`config.mk`:
```
export PLATFORM = ihp-sg13g2
export DESIGN_NAME = spi_command_sender_flat
export DESIGN_NICKNAME = d
export VERILOG_FILES = /design/src/rtl/spi_command_sender_if.sv /design/src/rtl/spi_command_sender.sv /design/src/flat_wrapper.sv
export SDC_FILE = /design/constraint.sdc
export NUM_CORES = 1
export LEC_CHECK = 0
export BUFFER_PORTS_ARGS = -buffer_cell sg13g2_buf_2
export CAP_MARGIN = 20
export CORE_AREA = 18 18 146 149
export DETAILED_ROUTE_END_ITERATION = 16
export DIE_AREA = 0 0 164 167
export PLACE_DENSITY_LB_ADDON = 0.2
export SYNTH_ARGS = -nofsm -noshare
export SYNTH_HDL_FRONTEND = slang
export SYNTH_SLANG_ARGS = --single-unit
```
`constraint.sdc`:
```
create_clock -name clock -period 1.8 [get_ports clock]
set_input_delay 0.36 -clock clock [delete_from_list [all_inputs] [get_ports clock]]
set_output_delay 0.36 -clock clock [all_outputs]
set_load 0.05 [all_outputs]
```
`src/rtl/spi_command_sender_if.sv`:
```
// Request/payload/receive handshake bundle between a frame producer and spi_command_sender.
// The producer side uses the master modport; the sender uses the slave modport.
interface spi_command_sender_if #(
    parameter int LEN_W = 16
);
    logic             cmd_valid;
    logic             cmd_ready;
    logic [7:0]       cmd_byte;
    logic [LEN_W-1:0] cmd_len;
    logic             data_valid;
    logic             data_ready;
    logic [7:0]       data_byte;
    logic             rx_valid;
    logic [7:0]       rx_byte;

    modport master (
        output cmd_valid, cmd_byte, cmd_len, data_valid, data_byte,
        input  cmd_ready, data_ready, rx_valid, rx_byte
    );

    modport slave (
        input  cmd_valid, cmd_byte, cmd_len, data_valid, data_byte,
        output cmd_ready, data_ready, rx_valid, rx_byte
    );
endinterface

```
`src/rtl/spi_command_sender.sv`:
```
// SPI mode-0 master: sends one command byte plus cmd_len payload bytes MSB first under a single
// chip-select, samples MISO on each rising SPI clock and returns completed bytes.
module spi_command_sender #(
    parameter int CLK_DIV = 4,
    parameter int LEN_W   = 16
) (
    input  logic                 clock,
    input  logic                 reset_n,
    spi_command_sender_if.slave  bus,
    output logic                 spi_clk,
    output logic                 spi_mosi,
    output logic                 spi_cs,
    input  logic                 spi_miso,
    output logic                 busy
);
    localparam int              PW         = $clog2(CLK_DIV) + 1;
    localparam logic [PW-1:0]   PHASE_LAST = PW'(CLK_DIV - 1);

    typedef enum logic [2:0] {
        IDLE,
        LO,
        HI,
        WAIT_DATA,
        HOLD,
        GAP
    } state_t;

    state_t           state;
    state_t           state_next;
    logic [PW-1:0]    phase_cnt;
    logic [2:0]       bit_idx;
    logic [7:0]       tx_shift;
    logic [7:0]       rx_shift;
    logic [7:0]       rx_byte_q;
    logic             rx_valid_q;
    logic [LEN_W-1:0] remaining;
    logic             phase_done;
    logic             timed_state;
    logic             accept;
    logic             take;
    logic             cmd_ready_c;
    logic             data_ready_c;

    assign phase_done  = (phase_cnt == PHASE_LAST);
    assign timed_state = (state == LO) || (state == HI) || (state == HOLD) || (state == GAP);
    assign accept      = (state == IDLE) && bus.cmd_valid;
    assign take        = (state == WAIT_DATA) && bus.data_valid;

    always_ff @(posedge clock or negedge reset_n) begin
        if (!reset_n) begin
            state <= IDLE;
        end else begin
            state <= state_next;
        end
    end

    always_comb begin
        state_next = state;
        case (state)
            IDLE:      if (accept) state_next = LO;
            LO:        if (phase_done) state_next = HI;
            HI: begin
                if (phase_done) begin
                    if (bit_idx != 3'd0)          state_next = LO;
                    else if (remaining != '0)     state_next = WAIT_DATA;
                    else                          state_next = HOLD;
                end
            end
            WAIT_DATA: if (take) state_next = LO;
            HOLD:      if (phase_done) state_next = GAP;
            GAP:       if (phase_done) state_next = IDLE;
            default:   state_next = IDLE;
        endcase
    end

    // Shift data, bit/byte bookkeeping and MISO capture; MISO is taken on the last LO cycle,
    // which is the cycle whose closing edge raises spi_clk.
    always_ff @(posedge clock or negedge reset_n) begin
        if (!reset_n) begin
            phase_cnt  <= '0;
            bit_idx    <= 3'd0;
            tx_shift   <= 8'h00;
            rx_shift   <= 8'h00;
            rx_byte_q  <= 8'h00;
            rx_valid_q <= 1'b0;
            remaining  <= '0;
        end else begin
            rx_valid_q <= 1'b0;
            if (timed_state && !phase_done) begin
                phase_cnt <= phase_cnt + 1'b1;
            end else begin
                phase_cnt <= '0;
            end
            case (state)
                IDLE: begin
                    if (accept) begin
                        tx_shift  <= bus.cmd_byte;
                        remaining <= bus.cmd_len;
                        bit_idx   <= 3'd7;
                    end
                end
                LO: begin
                    if (phase_done) rx_shift <= {rx_shift[6:0], spi_miso};
                end
                HI: begin
                    if (phase_done) begin
                        tx_shift <= {tx_shift[6:0], 1'b0};
                        if (bit_idx != 3'd0) begin
                            bit_idx <= bit_idx - 3'd1;
                        end else begin
                            rx_valid_q <= 1'b1;
                            rx_byte_q  <= rx_shift;
                        end
                    end
                end
                WAIT_DATA: begin
                    if (take) begin
                        tx_shift  <= bus.data_byte;
                        remaining <= remaining - 1'b1;
                        bit_idx   <= 3'd7;
                    end
                end
                default: ;
            endcase
        end
    end

    always_comb begin
        spi_clk      = 1'b0;
        spi_cs       = 1'b1;
        spi_mosi     = 1'b0;
        cmd_ready_c  = 1'b0;
        data_ready_c = 1'b0;
        busy         = 1'b1;
        case (state)
            IDLE: begin
                cmd_ready_c = 1'b1;
                busy        = 1'b0;
            end
            LO: begin
                spi_cs   = 1'b0;
                spi_mosi = tx_shift[7];
            end
            HI: begin
                spi_cs   = 1'b0;
                spi_clk  = 1'b1;
                spi_mosi = tx_shift[7];
            end
            WAIT_DATA: begin
                spi_cs       = 1'b0;
                data_ready_c = 1'b1;
            end
            HOLD:    spi_cs = 1'b0;
            default: ;
        endcase
    end

    // The reset term keeps cmd_ready low while reset_n is held, even though state reads IDLE.
    assign bus.cmd_ready  = cmd_ready_c & reset_n;
    assign bus.data_ready = data_ready_c;
    assign bus.rx_valid   = rx_valid_q;
    assign bus.rx_byte    = rx_byte_q;
endmodule

```
`src/flat_wrapper.sv`:
```
// flat-port wrapper written by rule: the top's interface ports become plain ports
module spi_command_sender_flat 
#(
    parameter int CLK_DIV = 4,
    parameter int LEN_W   = 16
)
  (clock, reset_n, spi_clk, spi_mosi, spi_cs, spi_miso, busy, bus_cmd_valid, bus_cmd_byte, bus_cmd_len, bus_data_valid, bus_data_byte, bus_cmd_ready, bus_data_ready, bus_rx_valid, bus_rx_byte);
  spi_command_sender_if #(.LEN_W(LEN_W)) bus_i ();
  input  logic clock;
  input  logic reset_n;
  output logic spi_clk;
  output logic spi_mosi;
  output logic spi_cs;
  input  logic spi_miso;
  output logic busy;
  input wire logic [$bits(bus_i.cmd_valid)-1:0] bus_cmd_valid;
  input wire logic [$bits(bus_i.cmd_byte)-1:0] bus_cmd_byte;
  input wire logic [$bits(bus_i.cmd_len)-1:0] bus_cmd_len;
  input wire logic [$bits(bus_i.data_valid)-1:0] bus_data_valid;
  input wire logic [$bits(bus_i.data_byte)-1:0] bus_data_byte;
  output wire logic [$bits(bus_i.cmd_ready)-1:0] bus_cmd_ready;
  output wire logic [$bits(bus_i.data_ready)-1:0] bus_data_ready;
  output wire logic [$bits(bus_i.rx_valid)-1:0] bus_rx_valid;
  output wire logic [$bits(bus_i.rx_byte)-1:0] bus_rx_byte;
  assign bus_i.cmd_valid = bus_cmd_valid;
  assign bus_i.cmd_byte = bus_cmd_byte;
  assign bus_i.cmd_len = bus_cmd_len;
  assign bus_i.data_valid = bus_data_valid;
  assign bus_i.data_byte = bus_data_byte;
  assign bus_cmd_ready = bus_i.cmd_ready;
  assign bus_data_ready = bus_i.data_ready;
  assign bus_rx_valid = bus_i.rx_valid;
  assign bus_rx_byte = bus_i.rx_byte;
  spi_command_sender #(.CLK_DIV(CLK_DIV), .LEN_W(LEN_W)) u_core (.clock(clock), .reset_n(reset_n), .bus(bus_i), .spi_clk(spi_clk), .spi_mosi(spi_mosi), .spi_cs(spi_cs), .spi_miso(spi_miso), .busy(busy));
endmodule
```
; Word-level counts from Yosys, hierarchy flattened
; Cells that the tools add are included.
[word_totals]
regBits = 50
output_inout_bits = 15
wordCells = 77
[classes]
n_addsub = 3
n_eq_ne = 13
n_mux = 31
bitwise = 2
n_reduce_logical = 20
[ops]
columns = op, count
row1 = 3-bit two-way mux, 13
row2 = 16-bit two-way mux, 2
row3 = 16-bit one-hot mux with 2 select lines, 1
row4 = 8-bit two-way mux, 3
row5 = 8-bit one-hot mux with 3 select lines, 1
row6 = 3-bit one-hot mux with 6 select lines, 1
row7 = 16-bit nonzero test, 1
row8 = "16-bit by 1-bit subtractor with 16-bit output, second input constant", 1
row9 = "2-bit by 1-bit != test with 1-bit output, second input constant", 6
row10 = "3-bit by 2-bit == test with 1-bit output, second input constant", 3
row11 = 1-bit two-way mux, 9
row12 = 3-bit one-hot mux with 3 select lines, 1
row13 = "3-bit == test, second input constant", 2
row14 = 3-bit AND reduction, 2
row15 = 6-bit AND reduction, 1
row16 = 3-bit nonzero test, 2
row17 = 5-bit AND reduction, 1
row18 = 4-bit AND reduction, 1
row19 = 4-bit OR reduction, 1
row20 = "3-bit by 1-bit adder with 3-bit output, second input constant", 1
row21 = "3-bit by 1-bit == test with 1-bit output, second input constant", 1
row22 = 1-bit logical AND, 3
row23 = 3-bit zero test, 1
row24 = 1-bit logical OR, 3
row25 = 8 further kinds, 8

; Depth between registers and ports, before layout
; Gate-level depths: netlist of the first run.
[logic_depth]
ltp_word = 6
ltp_mapped = 7
depth_no_buf = 5

; Least setup slack after synthesis of the first run
; Ideal clock, no wire load.
[synth_timing]
kind = reg2reg
startpoint = register u_core.state[1]
endpoint = register u_core.rx_byte_q[0], in the netlist u_core.bus.rx_byte[0]
setup_ps = 123
arrival_ps = 1313
required_time_ps = 1677
setup_slack_ps = 364
path_stages_with_launch = 8
path_buffers = 2
period_less_slack_ps = 1436
path_cell_list = dfrbpq_1 > buf_4 > nand2b_2 > nor2_1 > nand2_1 > nor2_1 > buf_4 > mux2_1
[synth_between]
elab_chain_cells = 2
[synth_rtl]
columns = item, line
row1 = "start, declared", spi_command_sender.sv:28  ; state_t state;
row2 = "start signal, assigned", spi_command_sender.sv:53  ; state <= state_next;
row3 = 3-bit by 2-bit == test with 1-bit output, spi_command_sender.sv:94  ; case (state)
row4 = 3-bit AND reduction (no line), --
row5 = "end signal, assigned", spi_command_sender.sv:112  ; rx_byte_q <= rx_shift;
row6 = "end, declared", spi_command_sender.sv:34  ; logic [7:0] rx_byte_q;
; No other way between the ends.
; A chain may end at the register's enable or synchronous reset.

; Final worst setup path of the first run
[layout_timing]
startpoint = register u_core.state[1]
endpoint = output bus_data_ready
[layout_between]
elab_chain_cells = 2
[layout_rtl]
columns = item, line
row1 = 3-bit by 2-bit == test with 1-bit output, spi_command_sender.sv:135  ; case (state)
row2 = 1-bit two-way mux, spi_command_sender.sv:135
row3 = "end, declared", flat_wrapper.sv:22  ; output wire logic [$bits(bus_i.data_ready)-1:0] bus_data_ready;
; No other way between the ends.

==> metrics.md, run 1 <==
| Metric | Value |
|---|---|
| CTS Hold Bufs | `0` |
| Worst setup SP type | `register` |
| Proportion of layout cells with a drive suffix above 1 | `around a fifth` |
| Gr usage total | `4.87%` |
| CTS tree | `built` |
| TritonRoute pass-1 iters | `4` |
| Routed Metal3 length | `4360 µm` |
| Post-route ant nets | `0` |
| Crit path launch | `u_core.state[1]` |
| Logic pwr share | `32.5%` |
| Final period util | `89.6%` |
| HP Class | `reg2reg` |
| Post-synth top flop | `dfrbpq_1` |
| Flop pwr share | `55.9%` |
| Core Area | `16400 µm²` |
| Slew @ Worst Pin | `0.265 ns` |
| First-pass GRT wire length | `approximately 15000 µm` |
| Top Metal Used | `Metal4` |
| LEAKAGE | `698 nW` |
| Sum Neg Setup Slack | `0 ns` |
| Die Span Y | `~170 µm` |
| Setup Buffers After CTS | `0` |
| Min Tclk post-route | `roughly 1.6 ns` |
| Finished Core Util | `between 30% and 40%` |
| Die area | `27400 µm²` |
| Layout overhead on the synthesized area | `15.7%` |
| Detailed-placement wirelength estimate | `7490 µm` |
| # Max-Cap Violations | `0` |
| Post-Route WL | `9500 µm` |
| Tap cells | `0` |
| Max-fanout violation count | `0` |
| Synth Register Bits | `50` |
| Diode count | `0` |
| Drt initial violations | `110` |
| Status | `finished clean` |
| Register area share after synthesis | `51.1%` |
| Congestion Overflow GR | `0` |
| Clock Sinks | `50` |
| Sw Pwr | `1.22 mW` |
| Final net count | `~410` |
| Ys Warns | `1` |
| Wl on Metal2 | `5030 µm` |
| Critical Path End Type | `output pin` |
| Clk network pwr share | `11.6%` |
| Crit path DAT | `roughly 1.3 ns` |
| Final setup vio count | `0` |
| Worst slew margin | `89.5%` |
| Root buffer cell | `buf_4` |
| Worst Setup Slack, final | `0.188 ns` |
| Sw Share | `about a third` |
| P per Cell Area | `703 nW/µm²` |
| Clock Latency Late Sink | `0.23 ns` |
| Input/output buffers | `between 50 and 60` |
| Mapped Area | `4790 µm²` |
| Initial antenna violation count | `0` |
| Routed vias/inst | `5.99` |
| Post-Synthesis Cells | `between 200 and 300` |
| Wire per inst | `approximately 25 µm` |
| RR Startpoint | `u_core.state[1]` |
| Worst-path clk slew | `0.05 ns` |
| Syn nets | `~320` |
| Hold_sp | `u_core.phase_cnt[2]` |
| Via count | `2247` |
| Total power | `around 4 mW` |
| Synthesized area per cell | `16.7 µm²` |
| Die width | `164 µm` |
| CTS Buf Count | `9` |
| WL Metal4 | `104 µm` |
| Unique cell type count in the Yosys netlist | `33` |
| VDD IR max | `between 5000 and 6000 µV` |
| Slew Viols, Final | `0` |
| Final GP Congestion | `0.490` |
| RSZ-0062 raised after global routing | `no` |
| Num rows | `34` |
| Final Skew | `0.00596 ns` |
| Post-placement worst setup slack | `0.359 ns` |
| Vias in the first global route | `around 2400` |
| Largest net degree at the start of global routing | `9` |
| Internal power | `2.67 mW` |
| Fmax | `620 MHz` |
| Cts repair resizes | `0` |
| Remaining DRCs | `0` |
| IO Count | `52` |
| Critical path class | `reg2out` |
| Final Hold Vio Count | `0` |
| Bufs on Longest Clock Path | `2` |
| H-tree depth | `3` |
| Initial core utilization | `29.2%` |
| CP Max Fanout | `6` |
| CP required | `1.44 ns` |
[Yosys cell counts, types with 2 or more instances]
cell type	instances	area share [%]
nor2_1	17	2.6
nor3_2	2	0.68
a221oi_1	3	0.91
nand3_1	14	2.7
nor3_1	8	1.5
nor4_1	4	0.91
and2_1	6	1.1
buf_2	4	0.76
a21o_1	8	2.1
dfrbpq_1	50	51
a22oi_1	9	2.0
nor2b_1	5	0.95
buf_4	4	1.2
nor4_2	2	0.91
nand2b_1	4	0.76
or4_1	3	0.91
inv_1	16	1.8
nand2_1	34	5.2
buf_1	7	1.1
mux2_1	17	6.4
xnor2_1	2	0.61
o21ai_1	41	7.8
nand4_1	4	0.91
a21oi_1	13	2.5
nand3b_1	2	0.53
[final timing paths]
check,depth (start not counted),slack [ns],to
setup / recovery,4,0.19,bus_data_ready
hold / removal,1,0.28,u_core.phase_cnt[2]
setup reg to reg,8,0.32,u_core.remaining[2]
hold reg to reg,1,0.28,u_core.phase_cnt[2]
max in group asynchronous,3,0.94,u_core.bus.rx_byte[5]
min in group asynchronous,1,0.37,u_core.remaining[12]
[kinds of logic after synthesis]
logic type,synth area share [%]
AOI/OAI and AO/OA,15.3
xor gates and xnor gates,0.909
buffers and inverters,4.85
DFF,51.1
muxes,6.44
and+or+nand+nor,21.4
[flip-flops by register name (all words and copies together) (netlist names)]
name / count
u_core.state: 3
u_core.remaining: 16
u_core.tx_shift: 8
u_core.bus.rx_byte: 8
u_core.rx_shift: 8
u_core.bus.rx_valid: 1
u_core.phase_cnt: 3
u_core.bit_idx: 3
[worst max-delay path, stage by stage (launching register included)]
cell and delay [ns]:
dfrbpq_1 0.25, buf_1 0.16, nand3b_1 0.22, inv_1 0.19, buf_2 0.19
[routing by layer]
layer / vias to the layer above / global-route usage (%)
Metal1: 1218 / -
Metal2: 1003 / 11.7
Metal3: 26 / 8.08
Metal4: 0 / 0.0652
Metal5: - / 0
[placed cells by master (no fill, tap or decap), types with 5 or more instances in the layout]
master,n
nor3_1,8
buf_2,53
a21oi_1,13
nand2_1,34
inv_1,22
buf_1,35
a22oi_1,9
nand3_1,14
o21ai_1,41
nor2b_1,5
a21o_1,8
dfrbpq_1,50
and2_1,6
buf_4,9
mux2_1,17
nor2_1,17
[power groups by stage]
| stage | combinational (mW) | clock (mW) | sequential [mW] |
|---|---|---|---|
| after floorplan | 0.953 | 0 | 2.13 |
| after global placement | 1.26 | 0 | 2.20 |
| after detailed placement | 1.27 | 0 | 2.20 |
| after CTS | 1.28 | 0.474 | 2.18 |
| after global routing | 1.44 | 0.518 | 2.21 |
| final | 1.27 | 0.451 | 2.18 |
[area by class of cell]
| cell class | instances | area, µm² |
|---|---|---|
| fillers | 1096 | 10900 |
| repair buffers | 88 | 735 |
| inverters | 16 | 87.1 |
| flip-flops and latches | 50 | 2450 |
| clock inverters | 6 | 32.7 |
| multi-input cells | 206 | 2110 |
| clock buffers | 9 | 131 |
[through the flow]
step                hold slack [ns]  instance area (µm²)  instances
CTS                           0.284                 5540        375
global route                  0.303                 5540        375
finish                        0.282                 5540        375
global placement              0.266                 5380        360
floorplan                     0.256                 4790        287
detailed placement            0.268                 5380        360
Power figures use the tool's default switching activity.
==> run 2, diff against run 1 <==
RECOVER_POWER = 50   (was not set)
==> metrics.md, run 2 (synthesis results as in run 1) <==
| Metric | Value |
|---|---|
| Crit path DAT | `1.25 ns (about the same)` |
| Wire per inst | `25.3 µm (-0.18%)` |
| Logic pwr share | `32.5% (about the same)` |
| Slew @ Worst Pin | `0.261 ns (-0.00395 ns)` |
| Hold depth | `1 (unchanged)` |
| CP Max Fanout | `6 (unchanged)` |
| Setup Buffers After CTS | `0 (unchanged)` |
| WHS Endpoint | `u_core.phase_cnt[2]` |
| Final Hold Vio Count | `0 (unchanged)` |
| Final period util | `89.6% (about the same)` |
| WHS | `0.282 ns (-0.00000900 ns)` |
| Critical path class | `reg2out` |
| First-pass GRT wire length | `15300 µm (unchanged)` |
| Via count | `2248 (+0.045%)` |
| Detailed-placement wirelength estimate | `7490 µm (unchanged)` |
| TritonRoute pass-1 iters | `4 (unchanged)` |
| Sum Neg Setup Slack | `0 ns (unchanged)` |
| LEAKAGE | `699 nW (about the same)` |
| Hold_sp | `u_core.phase_cnt[2]` |
| Worst-path clk slew | `0.05 ns (about the same)` |
| Most flops, register | `u_core.remaining` |
| RR Startpoint | `u_core.state[1]` |
| Fmax | `620 MHz (about the same)` |
| CTS Buf Count | `9 (unchanged)` |
| Worst r2r path cells | `8 (unchanged)` |
| Post-placement worst setup slack | `0.359 ns (unchanged)` |
| Commonest non-fill, non-tap cell in the layout | `dfrbpq_1` |
| VDD IR max | `6000 µV (about the same)` |
| Input/output buffers | `51 (unchanged)` |
| Slew Viols, Final | `0 (unchanged)` |
| Bufs on Longest Clock Path | `2 (unchanged)` |
| Diode count | `0 (unchanged)` |
| Clock Latency Late Sink | `0.23 ns (about the same)` |
| CP required | `1.44 ns (about the same)` |
| Gr usage total | `4.87% (unchanged)` |
| Max FFs per register | `16 (unchanged)` |
| Placed cells | `360 (unchanged)` |
| Final net count | `408 (unchanged)` |
| RSZ-0062 raised after global routing | `no` |
| Vias in the first global route | `2418 (unchanged)` |
| Post-route ant nets | `0 (unchanged)` |
| Die area | `27400 µm² (unchanged)` |
| H-tree depth | `3 (unchanged)` |
| Post-Route WL | `9480 µm (-0.18%)` |
| CTS tree | `built` |
| Most frequent cells in the layout | `50 x dfrbpq_1, 44 x buf_2, 44 x buf_1` |
| Sw Pwr | `1.22 mW (+0.17%)` |
| Final setup vio count | `0 (unchanged)` |
| Initial core utilization | `29.2% (unchanged)` |
| HP Class | `reg2reg` |
| P per Cell Area | `706 nW/µm² (+0.33%)` |
| Die width | `164 µm (unchanged)` |
| Remaining DRCs | `0 (unchanged)` |
| Sw Share | `31.4% (+0.041 points)` |
| Flop pwr share | `55.8% (about the same)` |
| # Max-Cap Violations | `0 (unchanged)` |
| Die Span Y | `167 µm (unchanged)` |
| R2R Setup Slk | `0.33 ns (about the same)` |
| IO Count | `52 (unchanged)` |
| Total power | `3.90 mW (about the same)` |
| Congestion Overflow GR | `0 (unchanged)` |
| Internal power | `2.67 mW (about the same)` |
| Max-fanout violation count | `0 (unchanged)` |
| Worst slew margin | `89.6% (+0.16 points)` |
| Clock Sinks | `50 (unchanged)` |
| Critical Path End Type | `output pin` |
| Worst setup SP type | `register` |
| Layout overhead on the synthesized area | `15.4%` |
| Initial antenna violation count | `0 (unchanged)` |
| Status | `finished clean` |
| R2R Path End | `u_core.remaining[2]` |
| Num rows | `34 (unchanged)` |
| Drt initial violations | `98 (-11%)` |
| Cts repair resizes | `0 (unchanged)` |
| Routed vias/inst | `5.99 (about the same)` |
| Tap cells | `0 (unchanged)` |
| Root buffer cell | `buf_4` |
| Min Tclk post-route | `1.61 ns (-0.0000770 ns)` |
| Final Skew | `0.00606 ns (+0.0000971 ns)` |
| Worst Setup Slack, final | `0.188 ns (+0.0000770 ns)` |
| Final GP Congestion | `0.490 (unchanged)` |
| CTS Hold Bufs | `0 (unchanged)` |
| Non-Filler Instances | `375 (unchanged)` |
| Core Area | `16400 µm² (unchanged)` |
| Clk network pwr share | `11.6% (about the same)` |
| Largest net degree at the start of global routing | `9 (unchanged)` |
| Proportion of layout cells with a drive suffix above 1 | `16.5% (-2.4 points)` |
-- run 2: cell count changes in the layout (fill, tap and decap cells not counted) --
cell   change
buf_1      +9
buf_2      -9
-- run 2: through the flow --
step / utilization (%) / instance area [µm²]
after global placement: 32.8 / 5380
final: 33.7 / 5530
after detailed placement: 32.8 / 5380
after global routing: 33.7 / 5530
after floorplan: - / 4790
after CTS: 33.8 / 5540
-- run 2: how the worst max path moves through the flow --
stage | from | end | cells past startpoint | slack (ns)
3_3_place_gp | u_core.state[1] | u_core.remaining[2] | 8 | 0.38
2_1_floorplan | u_core.state[1] | u_core.bus.rx_byte[0] | 7 | 0.36
6_report | u_core.state[1] | bus_data_ready | 4 | 0.19
4_1_cts | u_core.state[1] | bus_data_ready | 4 | 0.16
5_1_grt | u_core.state[1] | bus_data_ready | 4 | 0.05
3_5_place_dp | u_core.state[1] | u_core.remaining[2] | 8 | 0.36
-- run 2: final cells by class --
| cell class | count | area, µm² |
|---|---|---|
| multi-input cells | 206 | 2110 |
| inverters | 16 | 87.1 |
| clock inverters | 6 | 32.7 |
| flip-flops and latches | 50 | 2450 |
| clock buffers | 9 | 131 |
| repair buffers | 88 | 719 |
| fillers | 1096 | 10900 |
-- run 2: routing by layer --
| layer | part of all wire [%] | GRT usage, % | wire (µm) |
|---|---|---|---|
| Metal2 | 53 | 11.7 | 5040 |
| Metal3 | 46 | 8.08 | 4340 |
| Metal4 | 1.0 | 0.0652 | 99 |
| Metal5 | 0 | 0 | 0 |
-- run 2: power groups by stage --
| stage | combinational (mW) | clock (mW) | sequential (mW) |
|---|---|---|---|
| 3_3_place_gp | 1.26 | 0 | 2.20 |
| 6_report | 1.27 | 0.453 | 2.18 |
| 3_5_place_dp | 1.27 | 0 | 2.20 |
| 4_1_cts | 1.28 | 0.474 | 2.18 |
| 2_1_floorplan | 0.953 | 0 | 2.13 |
| 5_1_grt | 1.44 | 0.518 | 2.21 |
-- run 2: worst max-delay path, cell delays in order, from the launching register on --
cell and delay, ns:
dfrbpq_1 0.25, buf_1 0.16, nand3b_1 0.22, inv_1 0.18, buf_2 0.19
==> run 3, diff against run 2 <==
ABC_AREA = 1   (was not set)
CORE_AREA = 18 18 143 146   (was 18 18 146 149)
DIE_AREA = 0 0 161 164   (was 0 0 164 167)
GPL_TIMING_DRIVEN = 1   (was not set)
PLACE_DENSITY_LB_ADDON = 0.12   (was 0.2)
==> metrics.md, run 3 <==
| Metric | Value |
|---|---|
| Multiplexer share of the synthesized area | `0.397% (-6.0 points)` |
| DP Area | `5160 µm² (-4.1%)` |
| Area share of the largest cell type after synthesis | `53.6% (+2.5 points)` |
| # Max-Cap Violations | `0 (unchanged)` |
| R2R Setup Slk | `0.13 ns (-0.20 ns)` |
| Initial antenna violation count | `0 (unchanged)` |
| Worst path bufs/invs | `0 (-3)` |
| Crit path DAT | `1.78 ns (+0.53 ns)` |
| Crit path to | `u_core.remaining[15]` |
| IO Count | `52 (unchanged)` |
| Vias in the first global route | `2384 (-1.4%)` |
| Synth Register Bits | `50 (unchanged)` |
| Top delay family on crit path | `simple AND/OR/NAND/NOR gates` |
| Worst-path cell chain | `nor2_2 > nand4_1 > nor3_2 > nand3_1 > nor3_2 > nand3_1 > nor3_2 > nand2_1 > nand3_1 > nand2_1 > nand2_1` |
| Yosys top cell by area | `dfrbpq_1` |
| Congestion Overflow GR | `0 (unchanged)` |
| Worst-path clk slew | `0.05 ns (about the same)` |
| Mapped Area | `4570 µm² (-4.6%)` |
| Slew Viols, Final | `0 (unchanged)` |
| Most flops, register | `u_core.remaining` |
| Design area | `5350 µm² (-3.2%)` |
| Final Skew | `0.00415 ns (-0.00191 ns)` |
| H-tree depth | `3 (unchanged)` |
| Finished Core Util | `34.5% (+0.82 points)` |
| Ys Warns | `1 (unchanged)` |
| Input/output buffers | `51 (unchanged)` |
| Diode count | `0 (unchanged)` |
| CP Max Fanout | `5 (-1)` |
| CP required | `1.91 ns (+0.47 ns)` |
| Post-synthesis compound-gate area fraction | `16.5% (+1.2 points)` |
| First-pass GRT wire length | `14800 µm (-2.7%)` |
| Drt initial violations | `107 (+9.2%)` |
| Final period util | `92.7% (+3.1 points)` |
| CTS Buf Count | `9 (unchanged)` |
| Post-synth top flop | `dfrbpq_1` |
| Bufs on Longest Clock Path | `2 (unchanged)` |
| Routed vias/inst | `5.68 (-5.3%)` |
| VDD IR max | `8190 µV (+37%)` |
| Slowest cell on crit path | `nand4_1` |
| Min Tclk post-route | `1.67 ns (+0.0561 ns)` |
| Worst setup SP type | `register` |
| Tap cells | `0 (unchanged)` |
| Synthesized area per cell | `15.1 µm² (-9.7%)` |
| Post-route ant nets | `0 (unchanged)` |
| Max FFs per register | `16 (unchanged)` |
| WL Metal4 | `105 µm (+6.1%)` |
| Synth top area cells | `dfrbpq_1 54%, o21ai_1 8.5%, nand2_1 7.1%` |
| Commonest cells post-synth | `50 x dfrbpq_1, 45 x nand2_1, 43 x o21ai_1` |
| TritonRoute pass-1 iters | `4 (unchanged)` |
| P per Cell Area | `771 nW/µm² (+9.3%)` |
| Critical Path End Type | `register` |
| Slew @ Worst Pin | `0.236 ns (-0.0242 ns)` |
| LEAKAGE | `648 nW (-7.2%)` |
| Post-Synthesis Cells | `303 (+5.6%)` |
| Core Area | `15500 µm² (-5.5%)` |
| Remaining DRCs | `0 (unchanged)` |
| Worst r2r path cells | `11 (+3)` |
| WP depth | `11 (+7)` |
| Post-Route WL | `9460 µm (-0.21%)` |
| Proportion of layout cells with a drive suffix above 1 | `17.1% (+0.56 points)` |
| Die area | `26400 µm² (-3.6%)` |
| Syn nets | `340 (+4.9%)` |
| Final setup vio count | `0 (unchanged)` |
| Initial core utilization | `29.5% (+0.27 points)` |
| Register area share after synthesis | `53.6% (+2.5 points)` |
| Most common cell in the netlist | `dfrbpq_1` |
| Unique cell type count in the Yosys netlist | `24 (-27%)` |
| Most frequent cells in the layout | `50 x dfrbpq_1, 45 x nand2_1, 45 x buf_2` |
| Commonest non-fill, non-tap cell in the layout | `dfrbpq_1` |
| Max-fanout violation count | `0 (unchanged)` |
| Largest net degree at the start of global routing | `9 (unchanged)` |
| R2R Path End | `u_core.remaining[15]` |
| Die width | `161 µm (-1.8%)` |
| Via count | `2225 (-1.0%)` |
| Wire per inst | `24.1 µm (-4.5%)` |
| Max incr delay on CP | `0.22 ns (-0.03 ns)` |
| Final GP Congestion | `0.483 (-1.5%)` |
| CTS Hold Bufs | `0 (unchanged)` |
| Simple-gate share of the synthesized area | `22.5% (+1.2 points)` |
| Clock Sinks | `50 (unchanged)` |
| Gr usage total | `5.11% (+0.23 points)` |
| Critical path class | `reg2reg` |
| HP Class | `reg2reg` |
| CTS tree | `built` |
| Root buffer cell | `buf_4` |
| Final Hold Vio Count | `0 (unchanged)` |
| Largest family of logic cells by synthesized area | `simple AND/OR/NAND/NOR gates` |
| Status | `finished clean` |
| Clock Latency Late Sink | `0.23 ns (about the same)` |
| Layout overhead on the synthesized area | `17.1%` |
| Num rows | `33 (-2.9%)` |
| Die Span Y | `164 µm (-1.8%)` |
| Fmax | `599 MHz (-3.4%)` |
| RR Startpoint | `u_core.remaining[0]` |
| Xor/xnor share of the synthesized area | `0% (-0.91 points)` |
| Worst slew margin | `90.6% (+0.96 points)` |
| Final net count | `425 (+4.2%)` |
| Crit path launch | `u_core.remaining[0]` |
| Detailed-placement wirelength estimate | `7470 µm (-0.29%)` |
| Wl on Metal2 | `5050 µm (+0.20%)` |
| Routed Metal3 length | `4300 µm (-0.81%)` |
[run 3: cell count changes in the layout (fill, tap and decap cells not counted), sizes merged, moves of 4 or more]
cell	before	now
nor2b	6	12
inv	22	46
a21o	8	1
and2	7	3
a22oi	9	3
a21oi	13	25
mux2	17	1
nand2	34	45
nor2	17	28
nor4	6	0
[run 3: how the worst min path moves through the flow]
| stage | startpoint | end | slack [ns] | depth (start not counted) |
|---|---|---|---|---|
| 6_report | u_core.phase_cnt[0] | u_core.phase_cnt[0] | 0.26 | 1 |
| 5_1_grt | u_core.phase_cnt[0] | u_core.phase_cnt[0] | 0.29 | 1 |
| 4_1_cts | u_core.phase_cnt[0] | u_core.phase_cnt[0] | 0.26 | 1 |
| 3_5_place_dp | u_core.phase_cnt[0] | u_core.phase_cnt[0] | 0.25 | 1 |
| 3_3_place_gp | u_core.phase_cnt[0] | u_core.phase_cnt[0] | 0.25 | 1 |
| 2_1_floorplan | u_core.phase_cnt[0] | u_core.phase_cnt[0] | 0.23 | 1 |
[run 3: power by group]
| group | internal (mW) | switching, mW | total, mW |
|---|---|---|---|
| logic | 0.506 | 0.962 | 1.47 |
| clock network | 0.195 | 0.248 | 0.443 |
| registers | 2.07 | 0.147 | 2.22 |
[run 3: final cells by class]
cell class	count	area [µm²]
clock inverters	6	32.7
clock buffers	9	131
flip-flops and latches	50	2450
multi-input cells	202	1810
repair buffers	85	706
inverters	40	223
fillers	1060	10200
[run 3: worst reg2reg max path, delay by kind of cell (launching register included)]
kind	cells	stage delay (ns)
flops	1	0.20
simple gates	11	1.36
[run 3: cells by family (layout without fill, tap and decap cells)]
logic type,count (synthesis),count (layout)
flip-flops,50,50
AO/OA/AOI/OAI,78,78
AND/OR/NAND/NOR,123,123
buffers and inverters,51,140
multiplexers,1,1
[run 3: what timing repair did]
item,4_1_cts,5_1_grt
gates resized for setup,0,1
setup buffers,0,5
endpoints found under the setup margin,0,4
[run 3: routing by layer]
layer   GRT usage (%)  share of wire (%)
Metal3           8.42                 45
Metal5              0                  0
Metal4              0                1.1
Metal2           12.5                 53
[run 3: stage by stage]
step	setup TNS, ns	hold WS (ns)	std cells	setup slack (ns)	power, mW
2_1_floorplan	0	0.232	303	0.265	3.27
3_3_place_gp	0	0.245	372	0.187	3.71
3_5_place_dp	0	0.248	372	0.188	3.69
4_1_cts	0	0.264	387	0.165	4.15
5_1_grt	-0.00839	0.286	392	-0.00507	4.43
6_report	0	0.258	392	0.132	4.13
